## config.mk

```make
export PLATFORM = asap7
export DESIGN_NAME = discrete_mapper_reg
export DESIGN_NICKNAME = d
export VERILOG_FILES = /design/src/rtl/mapper_pkg.sv /design/src/rtl/romsel_sync.sv /design/src/rtl/discrete_mapper_reg.sv
export SDC_FILE = /design/constraint.sdc
export NUM_CORES = 1
export LEC_CHECK = 0
export BUFFER_PORTS_ARGS = -buffer_cell BUFx3_ASAP7_75t_R
export CAP_MARGIN = 20
export CORE_MARGIN = 2
export CORE_UTILIZATION = 51
export CORNER = TC
export DETAILED_ROUTE_END_ITERATION = 12
export GPL_ROUTABILITY_DRIVEN = 0
export PLACE_DENSITY = 0.87
export SYNTH_ARGS = -nofsm -noshare
export SYNTH_HDL_FRONTEND = slang
export SYNTH_HIERARCHICAL = 1
export SYNTH_MINIMUM_KEEP_SIZE = 0
export SYNTH_SLANG_ARGS = --single-unit
export TNS_END_PERCENT = 10
```

## constraint.sdc

```tcl
# times in ps, capacitances in fF
create_clock -name clk -period 165 [get_ports clk]
set_clock_uncertainty 10 [all_clocks]
set_input_delay 8.25 -clock clk [delete_from_list [all_inputs] [get_ports clk]]
set_output_delay 8.25 -clock clk [all_outputs]
set_load 10 [all_outputs]
```

## src/rtl/mapper_pkg.sv

```systemverilog
// Shared constants and types for the discrete NES mapper register slice.
package mapper_pkg;

  localparam int unsigned MODE_UXROM = 0;
  localparam int unsigned MODE_CNROM = 1;
  localparam int unsigned MODE_AXROM = 2;

  localparam int unsigned CPU_DW = 8;

  typedef enum logic [1:0] {
    ST_IDLE   = 2'd0,
    ST_WRITE  = 2'd1,
    ST_COMMIT = 2'd2
  } wr_state_e;

endpackage

```

## src/rtl/romsel_sync.sv

```systemverilog
// Brings romsel/rw into the clk domain, delays bus data by the same depth,
// and flags the synced romsel rising edge.
module romsel_sync #(
  parameter int unsigned STAGES = 2,
  parameter int unsigned DW     = 16
) (
  input  logic          clk,
  input  logic          Nrst,
  input  logic          romsel_raw,
  input  logic          rw_raw,
  input  logic [DW-1:0] data_raw,
  output logic          romsel_s,
  output logic          rw_s,
  output logic          romsel_rise_c,
  output logic [DW-1:0] data_s
);

  logic [STAGES-1:0] romsel_q;
  logic [STAGES-1:0] rw_q;
  logic [DW-1:0]     data_q [STAGES];
  logic              romsel_prev;

  always_ff @(posedge clk) begin
    if (!Nrst) begin
      romsel_q    <= '1;
      rw_q        <= '1;
      romsel_prev <= 1'b1;
      for (int i = 0; i < int'(STAGES); i++) data_q[i] <= '0;
    end else begin
      romsel_q    <= {romsel_q[STAGES-2:0], romsel_raw};
      rw_q        <= {rw_q[STAGES-2:0], rw_raw};
      romsel_prev <= romsel_q[STAGES-1];
      data_q[0]   <= data_raw;
      for (int i = 1; i < int'(STAGES); i++) data_q[i] <= data_q[i-1];
    end
  end

  assign romsel_s      = romsel_q[STAGES-1];
  assign rw_s          = rw_q[STAGES-1];
  assign data_s        = data_q[STAGES-1];
  assign romsel_rise_c = romsel_q[STAGES-1] & ~romsel_prev;

endmodule

```

## src/rtl/discrete_mapper_reg.sv

```systemverilog
// Bank/mirroring register for UxROM, CNROM and AxROM discrete mappers,
// written by CPU stores to $8000-$FFFF and committed on the romsel rising edge.
module discrete_mapper_reg
  import mapper_pkg::*;
#(
  parameter int unsigned MODE         = 0,
  parameter int unsigned PRG_BITS     = 4,
  parameter int unsigned CHR_BITS     = 2,
  parameter int unsigned BUS_CONFLICT = 0,
  parameter int unsigned MIRROR       = 1,
  parameter int unsigned SYNC_STAGES  = 2
) (
  input  logic                clk,
  input  logic                Nrst,
  input  logic [CPU_DW-1:0]   cpu_d,
  input  logic                cpu_rw,
  input  logic                Ncpu_romsel,
  input  logic                cpu_a14,
  input  logic [CPU_DW-1:0]   rom_d,
  input  logic                ppu_a10,
  input  logic                ppu_a11,
  output logic [PRG_BITS-1:0] prg_a,
  output logic [CHR_BITS-1:0] chr_a,
  output logic                ciram_a10,
  output logic                wr_strobe
);

  localparam int unsigned SDW = 2 * CPU_DW;

  logic              romsel_s;
  logic              rw_s;
  logic              romsel_rise_c;
  logic [SDW-1:0]    data_s;
  logic [CPU_DW-1:0] sample_c;
  logic [CPU_DW-1:0] sample;

  wr_state_e state;
  wr_state_e state_next;
  logic      capture_c;
  logic      commit_c;

  logic [PRG_BITS-1:0] bank;
  logic [CHR_BITS-1:0] chr;
  logic                mir;

  romsel_sync #(
    .STAGES (SYNC_STAGES),
    .DW     (SDW)
  ) u_sync (
    .clk           (clk),
    .Nrst          (Nrst),
    .romsel_raw    (Ncpu_romsel),
    .rw_raw        (cpu_rw),
    .data_raw      ({cpu_d, rom_d}),
    .romsel_s      (romsel_s),
    .rw_s          (rw_s),
    .romsel_rise_c (romsel_rise_c),
    .data_s        (data_s)
  );

  // Value the cartridge latch actually sees on the bus
  assign sample_c = (BUS_CONFLICT != 0) ? (data_s[SDW-1:CPU_DW] & data_s[CPU_DW-1:0])
                                        : data_s[SDW-1:CPU_DW];

  always_ff @(posedge clk) begin
    if (!Nrst) state <= ST_IDLE;
    else       state <= state_next;
  end

  // Capture only while romsel is still low, so the sample taken just before the rise wins
  always_comb begin
    state_next = state;
    capture_c  = 1'b0;
    commit_c   = 1'b0;
    case (state)
      ST_IDLE: begin
        if (!romsel_s && !rw_s) begin
          state_next = ST_WRITE;
          capture_c  = 1'b1;
        end
      end
      ST_WRITE: begin
        if (romsel_rise_c)           state_next = ST_COMMIT;
        else if (!romsel_s && !rw_s) capture_c  = 1'b1;
        else                         state_next = ST_IDLE;
      end
      ST_COMMIT: begin
        commit_c   = 1'b1;
        state_next = ST_IDLE;
      end
      default: state_next = ST_IDLE;
    endcase
  end

  always_ff @(posedge clk) begin
    if (!Nrst) begin
      sample    <= '0;
      bank      <= '0;
      chr       <= '0;
      mir       <= 1'b0;
      wr_strobe <= 1'b0;
    end else begin
      wr_strobe <= commit_c;
      if (capture_c) sample <= sample_c;
      if (commit_c) begin
        if (MODE == MODE_UXROM) begin
          bank <= PRG_BITS'(sample);
        end else if (MODE == MODE_CNROM) begin
          chr <= CHR_BITS'(sample);
        end else begin
          bank <= PRG_BITS'(sample[PRG_BITS-2:0]);
          mir  <= sample[4];
        end
      end
    end
  end

  // Address path is purely combinational from the registers
  always_comb begin
    prg_a     = '0;
    chr_a     = '0;
    ciram_a10 = (MIRROR != 0) ? ppu_a10 : ppu_a11;
    if (MODE == MODE_UXROM) begin
      prg_a = cpu_a14 ? '1 : bank;
    end else if (MODE == MODE_CNROM) begin
      prg_a = PRG_BITS'(cpu_a14);
      chr_a = chr;
    end else begin
      prg_a     = {bank[PRG_BITS-2:0], cpu_a14};
      ciram_a10 = mir;
    end
  end

  logic unused_bits;
  assign unused_bits = ^{sample, bank, chr, mir};

endmodule

```

# [After elaboration in Yosys (flattened, before gate mapping)]
# Memories as Yosys holds them, arrays and structs flattened. A register that Yosys moved wholly into a read port is not among the register bits.
# Cells that the tools add are included.
[totals] reg_bits=12 latchBits=0 ramBits=32 romBits=0 input_bits=23 output_inout_bits=8 word_cells=34 mem_count=1
[classes] addsub=0 multipliers=0 div_mod_pow=0 magnitude_cmp=0 n_eq_ne=4 n_shift=0 n_mux=13 bitwise=4 reduce_logical=6
[mem_list] name="u_sync.data_q" words=2 word_bits=16 read_ports=2 rd_ports_with_merged_regs=1 write_ports=2 line="romsel_sync.sv:20" rtl="logic [DW-1:0] data_q [STAGES];"
[ops] operator="16-bit 2-to-1 mux" n=2
[ops] operator="2-bit 2-to-1 mux" n=3
[ops] operator="1-bit 2-to-1 mux" n=5
[ops] operator="4-bit 2-to-1 mux" n=1
[ops] operator="2-bit case mux with 2 select lines" n=1
[ops] operator="1-bit logical NOT" n=3
[ops] operator="3-bit inequality test (second input constant)" n=1
[ops] operator="2-bit by 1-bit equality test with 1-bit output (second input constant)" n=1
[ops] operator="2-bit equality test (second input constant)" n=1
[ops] operator="2-bit logical NOT" n=1
[ops] operator="2-bit inequality test (second input constant)" n=1
[ops] operator="1-bit bitwise OR" n=2
[ops] operator="1-bit case mux with 2 select lines" n=1
[ops] operator="2-bit AND reduction" n=1
[ops] operator="1-bit AND" n=1
[ops] operator="1-bit logical AND" n=1
[ops] operator="1-bit NOT" n=1

# [Depth between registers and ports, before layout]
# Gate-level depths: netlist of the first run.
[depth] word_depth=5 ltp_mapped=5 ltp_nobuf=5

# [Modules after synthesis]
# Netlist of the first run, hierarchy kept.
[modules_own_cells] module="romsel_sync" n_inst=1 cells_per_inst=131 area_per_inst_um2=17.671 seq_area_each_um2=10.789
[modules_own_cells] module="discrete_mapper_reg" n_inst=1 cells_per_inst=52 area_per_inst_um2=6.926 seq_area_each_um2=3.208

# [Worst setup path before layout of the first run]
# OpenSTA, ideal clock, no wires.
[synth_timing] path_kind="flip-flop to flip-flop" from="register u_sync.romsel_q[1]" to="register sample[2] (read register of u_sync.data_q)" setup_ps=20.1 arrival_ps=160.6 required_time_ps=134.9 setup_slack_ps=-25.7 stages_incl_launch_ff=6 path_buffers=0 synth_period_minus_slack_ps=190.7 cell_sequence="DFFHQNx1 INVx1 OR2x2 AO211x2 NAND2x1 OA211x2"
[synth_via] elab_chain_cells=5 word_cells_on_any_way=6 cone_classes="3 x mux; 1 x bitwise; 2 x reduce/logical"
[synth_lines] item="start, declared" line="romsel_sync.sv:18" rtl="logic [STAGES-1:0] romsel_q;"
[synth_lines] item="start signal, assigned" line="romsel_sync.sv:30" rtl="romsel_q <= {romsel_q[STAGES-2:0], romsel_raw};"
[synth_lines] item="1-bit logical NOT" line="discrete_mapper_reg.sv:77, discrete_mapper_reg.sv:84"
[synth_lines] item="1-bit logical AND" line="discrete_mapper_reg.sv:77, discrete_mapper_reg.sv:84"
[synth_lines] item="1-bit 2-to-1 mux" line="discrete_mapper_reg.sv:77, discrete_mapper_reg.sv:84"
[synth_lines] item="1-bit 2-to-1 mux" line="discrete_mapper_reg.sv:83" rtl="if (romsel_rise_c) state_next = ST_COMMIT;"
[synth_lines] item="1-bit case mux with 2 select lines (*)" line="discrete_mapper_reg.sv:75" rtl="case (state)"
[synth_lines] item="end, declared" line="discrete_mapper_reg.sv:35" rtl="logic [CPU_DW-1:0] sample;"
# Mark *: on every way between the ends. The rest lies on a longest branch, timed or not.
# A chain may end at the register's enable or synchronous reset.

# [Worst setup path in the final report of the first run]
# Same ends and word-level chain as after synthesis.

==> results.txt, run 1 <==
CP max stage cell = DFFHQNx1
grt total ovfl = 0
core box area = 24.7 um^2
fin worst setup slack = -31.5 ps
Post-DP Area = 14.5 um^2
max-cap violations = 0
Cell Pwr Density = 17200 mW/mm^2
synthesized area = 13.5 um^2
final hold violations = 0
critical path launch point type = register
unrepaired setup endpoints after global routing = yes
minimum hold slack = 7.71 ps
Hold WC Path Type = in -> out
WP data arrival = 225 ps
Setup Viol. Count Final = 13
Register-to-Register Path Depth = 5
final core occ = 67.9%
crit-path max cell delay = 62 ps
fraction of layout cells with a size suffix above 1 = 51.2%
routed length per placed instance = 1.19 um
relative slew slack = 86.1%
final net count = 153
ant diodes = 0
crit path max fanout = 6
Setup TNS Final = -174 ps
cell count after synthesis = 99
antenna viol nets, final = 0
routed wire length = 197 um
drt drc = 0
failing checks = setup timing
M3 routed WL = 90 um
family with the most delay on the worst path = flip-flops
Initial Util = 54.6%
Vias/cell = 4.49
crit path kind = reg -> reg
M4 wire len = 23 um
Clock Sinks = 24
hold-critical path depth = 0
minimum clock period = 196 ps
Clock Path Buffers = 2
vias in the first global route = 821
Worst Setup EP = sample[2]$_SDFFE_PN0P_
DIE AREA = 83.5 um^2
TritonCTS clock tree = built
Top Ports = 31
VDD IR max = 0.00737 V
htree depth = 1
first-pass GRT wire length = 342 um
Chip Width = 9.14 um
worst slew pin tran = 44.6 ps
clock insertion delay at the later pin of the skew report = 50 ps
drt first pass iters = 2
WL M2 = 76 um
Reg2Reg Launch Point = u_sync/romsel_q[1]$_SDFF_PN1_
hpwl dp = 136 um
Max Fclk = 5090 MHz
Pleak = 0.0152 uW
Stages on worst setup path = 5
clock root buffer = BUFx2
FF-to-FF setup slack = -31 ps
IO Port Bufs = 13
Design Area, Final = 16.8 um^2
largest net degree at the start of global routing = 19
Vias = 741
post-place setup slack = -28.8 ps
period utilization = 119%
Yosys warning total = 33
Critical Path Source = u_sync/romsel_q[1]$_SDFF_PN1_
Worst setup EP type = register
Worst-path clk slew = 42 ps
CTS buffer count = 3
worst path required time = 194 ps
All-Layer GR Usage = 3.06%
Slew Viols, Final = 0
die height = 9.14 um
reg-to-reg critical path endpoint = sample[2]$_SDFFE_PN0P_
CP bufs+invs = 1
initial drt markers = 13
worst-path cell chain = INVx1 > OR2x2 > AO211x2 > NAND2x1 > OA211x2
Rows = 18
mean post-synth cell area = 0.136 um^2
status = finished, violations left
Area Growth Syn to Fin = 24.5%
[layout make-up]
class	instances	area, um^2
Tie cell	2	0.0875
Tap cell	36	1.05
Inverter	20	0.919
Fill cell	111	7.92
Timing Repair Buffer	37	3.19
Clock buffer	3	0.219
Clock inverter	1	0.0729
Sequential cell	24	7.00
Multi-Input combinational cell	42	4.21
[cells in the final DEF (no fill, tap or decap), types with 2 or more instances in the layout]
cell / n
DFFHQNx1: 24
BUFx6f: 5
AND2x2: 11
TIELOx1: 2
INVx3: 2
INVx1: 18
NAND2x1: 16
BUFx2: 26
BUFx3: 9
OA211x2: 7
[worst reg2reg max path, stage by stage (launching register included)]
cell      delay, ps
DFFHQNx1         62
INVx1            13
OR2x2            27
AO211x2          33
NAND2x1          13
OA211x2          27
[power breakdown]
group | switching (uW) | internal, uW | total [uW]
Clock | 52.6 | 21.5 | 74.1
Sequential | 1.69 | 174 | 176
Combinational | 19.3 | 19.0 | 38.3
[metal layers]
| metal | share of wire [%] | track usage (%) | vias up |
|---|---|---|---|
| M1 | - | - | 343 |
| M2 | 39 | 5.24 | 366 |
| M3 | 46 | 5.90 | 23 |
| M4 | 12 | 2.46 | 9 |
| M5 | 3.0 | 1.48 | 0 |
| M6 | 0 | 0 | 0 |
| M7 | 0 | 0 | - |
[worst min path at each step]
stage	slack [ps]	start	to
floorplan	-0.4	Ncpu_romsel	u_sync/romsel_q[0]$_SDFF_PN1_
global placement	8	ppu_a10	ciram_a10
detailed placement	8	ppu_a10	ciram_a10
CTS	7	cpu_d[0]	u_sync/data_q[0][8]$_SDFF_PN0_
global route	6	cpu_d[0]	u_sync/data_q[0][8]$_SDFF_PN0_
finish	8	ppu_a10	ciram_a10
[flip-flops by register name, indices dropped and copies added (netlist names)]
signal,cells
u_sync/romsel_prev,1
sample,4
wr_strobe,1
bank,4
u_sync/rw_q,2
u_sync/data_q,8
u_sync/romsel_q,2
state,2
[metrics by stage]
step / cells / total power, uW
finish: 165 / 288
global route: 165 / 296
CTS: 165 / 288
detailed placement: 138 / 210
global placement: 138 / 210
floorplan: 100 / 211
[repair_timing]
| action | in CTS | in global routing |
|---|---|---|
| hold buffers | 23 | 0 |
| endpoints found under the setup margin | 14 | 14 |
| pin swaps | 5 | 0 |
| gates resized for setup | 10 | 0 |
| setup buffers | 0 | 0 |
| hold endpoints to repair | 17 | 0 |
Note: power is estimated with default switching activity, not from simulation.
==> inputs of run 2 (changes only) <==
ABC_CLOCK_PERIOD_IN_PS = 165   (was unset)
CELL_PAD_IN_SITES_DETAIL_PLACEMENT = 2   (was unset)
CELL_PAD_IN_SITES_GLOBAL_PLACEMENT = 2   (was unset)
CORE_UTILIZATION = 34   (was 51)
PLACE_DENSITY = 0.88   (was 0.87)
==> run 2 against run 1 <==
Effect of this change: the flow still finishes with violations (setup timing); utilization decreased by 22 points; cell area rose by 0.96%; count of clock-buffer cells in the layout unchanged; routed wire length rose by 22%; flip-flop and latch count did not move; critical endpoint is now sample[3]$_SDFFE_PN0P_; non-clock buffer count unchanged.
==> results.txt, run 2 (synthesis results as in run 1) <==
status = finished, violations left
failing checks = setup timing
Post-DP Area = 14.7 um^2 (+1.6%)
CP max stage cell = DFFHQNx1
FF-to-FF setup slack = -30 ps (+2 ps)
Pleak = 0.0151 uW (-0.49%)
routed wire length = 241 um (+22%)
crit path max fanout = 6 (unchanged)
Vias = 776 (+4.7%)
core box area = 36.9 um^2 (+50%)
largest registers = u_sync/data_q x8, bank x4, sample x4
Slew Viols, Final = 0 (unchanged)
clock insertion delay at the later pin of the skew report = 48 ps (-2 ps)
crit-path max cell delay = 62 ps (about the same)
relative slew slack = 84.5% (-1.5 points)
vias in the first global route = 893 (+8.8%)
minimum clock period = 195 ps (-1.79 ps)
drt drc = 0 (unchanged)
post-place setup slack = -31.2 ps (-2.38 ps)
worst path required time = 195 ps (+2 ps)
family with the most delay on the worst path = flip-flops
antenna viol nets, final = 0 (unchanged)
non-filler cells, final = 172 (+4.2%)
Min-Delay Endpoint = ciram_a10
clock root buffer = BUFx2
final hold violations = 0 (unchanged)
Setup Viol. Count Final = 13 (unchanged)
DIE AREA = 106 um^2 (+27%)
CP bufs+invs = 1 (unchanged)
most frequent cells in the layout = 26 x BUFx2, 24 x DFFHQNx1, 18 x INVx1
final net count = 153 (unchanged)
Area Growth Syn to Fin = 25.7%
VDD IR max = 0.00352 V (-52%)
worst-path cell chain = INVx1 > OR2x2 > AO211x2 > NAND2x1 > OA211x2
Hold Crit Start = ppu_a10
Register-to-Register Path Depth = 5 (unchanged)
ant diodes = 0 (unchanged)
hold-critical path depth = 0 (unchanged)
TritonCTS clock tree = built
WP data arrival = 225 ps (about the same)
Max Fclk = 5140 MHz (+0.92%)
Clock Path Buffers = 2 (unchanged)
die height = 10.3 um (+13%)
fraction of layout cells with a size suffix above 1 = 50.8% (-0.38 points)
initial drt markers = 23 (+10)
number of flip-flops in the largest register = 8 (unchanged)
htree depth = 1 (unchanged)
Rows = 22 (+4)
worst slew pin tran = 49.5 ps (+4.96 ps)
Post-Place Cells = 146 (+5.8%)
max-cap violations = 0 (unchanged)
Chip Width = 10.3 um (+13%)
hpwl dp = 154 um (+13%)
drt first pass iters = 2 (unchanged)
crit path kind = reg -> reg
most common library cell in the layout ignoring fill and taps = BUFx2
Filler cells = 253 (+130%)
Top Ports = 31 (unchanged)
Clock Sinks = 24 (unchanged)
critical path launch point type = register
routed length per placed instance = 1.40 um (+17%)
Reg2Reg Launch Point = u_sync/romsel_q[1]$_SDFF_PN1_
period utilization = 118% (-1.1 points)
Hold WC Path Type = in -> out
reg-to-reg critical path endpoint = sample[3]$_SDFFE_PN0P_
first-pass GRT wire length = 407 um (+19%)
unrepaired setup endpoints after global routing = yes
Cell Pwr Density = 16600 mW/mm^2 (-3.4%)
Largest Register = u_sync/data_q
Vias/cell = 4.51 (+0.46%)
grt total ovfl = 0 (unchanged)
Worst setup EP type = register
Design Area, Final = 16.9 um^2 (+0.96%)
IO Port Bufs = 13 (unchanged)
Worst-path clk slew = 37 ps (-4 ps)
largest net degree at the start of global routing = 23 (+4)
Initial Util = 36.5% (-18 points)
Pwr Total = 281 uW (-2.4%)
fin worst setup slack = -29.7 ps (+1.79 ps)
All-Layer GR Usage = 2.96% (-0.098 points)
post-CTS setup buffers = 0 (unchanged)
CTS buffer count = 3 (unchanged)
==> run 2: metal layers <==
layer | global-route usage, % | vias to the layer above | routed length (um)
M1 | - | 342 | -
M2 | 5.01 | 398 | 87
M3 | 6.53 | 27 | 125
M4 | 1.97 | 9 | 22
M5 | 0.840 | 0 | 5
M6 | 0 | 0 | 0
M7 | 0 | - | 0
==> run 2: what timing repair did <==
item | in CTS | in global routing
pin swaps | 9 | 3
endpoints found under the setup margin | 13 | 15
resized for setup | 8 | 2
hold buffers | 23 | 0
hold endpoints to repair | 17 | 0
==> run 2: per-stage QoR <==
stage	setup TNS, ps	hold WS (ps)	utilization [%]
finish	-173	6.70	45.8
CTS	-189	6.71	45.7
detailed placement	-149	6.71	39.9
global route	-257	6.78	45.8
floorplan	-99.6	-0.422	-
global placement	-99.7	6.71	39.9
==> run 2: layout make-up <==
cell class	count	area [um^2]	area share (%)
clock buffer	3	0.219	1.29
inverter	20	0.919	5.43
multi-input combinational	42	4.21	24.9
sequential	24	7.00	41.4
tap	44	1.28	7.59
tie	2	0.0875	0.517
timing repair buffer	37	3.19	18.9
==> run 2: worst max-delay path by stage <==
stage,end,startpoint,depth (start not counted),slack [ps]
2_1_floorplan,sample[2]$_SDFFE_PN0P_,u_sync/romsel_q[1]$_SDFF_PN1_,5,-26
3_3_place_gp,sample[2]$_SDFFE_PN0P_,u_sync/romsel_q[1]$_SDFF_PN1_,5,-25
5_1_grt,sample[2]$_SDFFE_PN0P_,u_sync/romsel_q[1]$_SDFF_PN1_,5,-36
4_1_cts,sample[0]$_SDFFE_PN0P_,u_sync/romsel_q[1]$_SDFF_PN1_,5,-32
6_report,sample[3]$_SDFFE_PN0P_,u_sync/romsel_q[1]$_SDFF_PN1_,5,-30
3_5_place_dp,sample[0]$_SDFFE_PN0P_,u_sync/romsel_q[1]$_SDFF_PN1_,5,-31
==> run 2: report_power, final <==
part	total, uW	internal [uW]	switching (uW)	leakage (uW)
sequential	176	174	1.76	0.00532
clock	66.3	19.1	47.2	0.000205
combinational	38.8	19.0	19.8	0.00957
total	281	212	68.8	0.0151
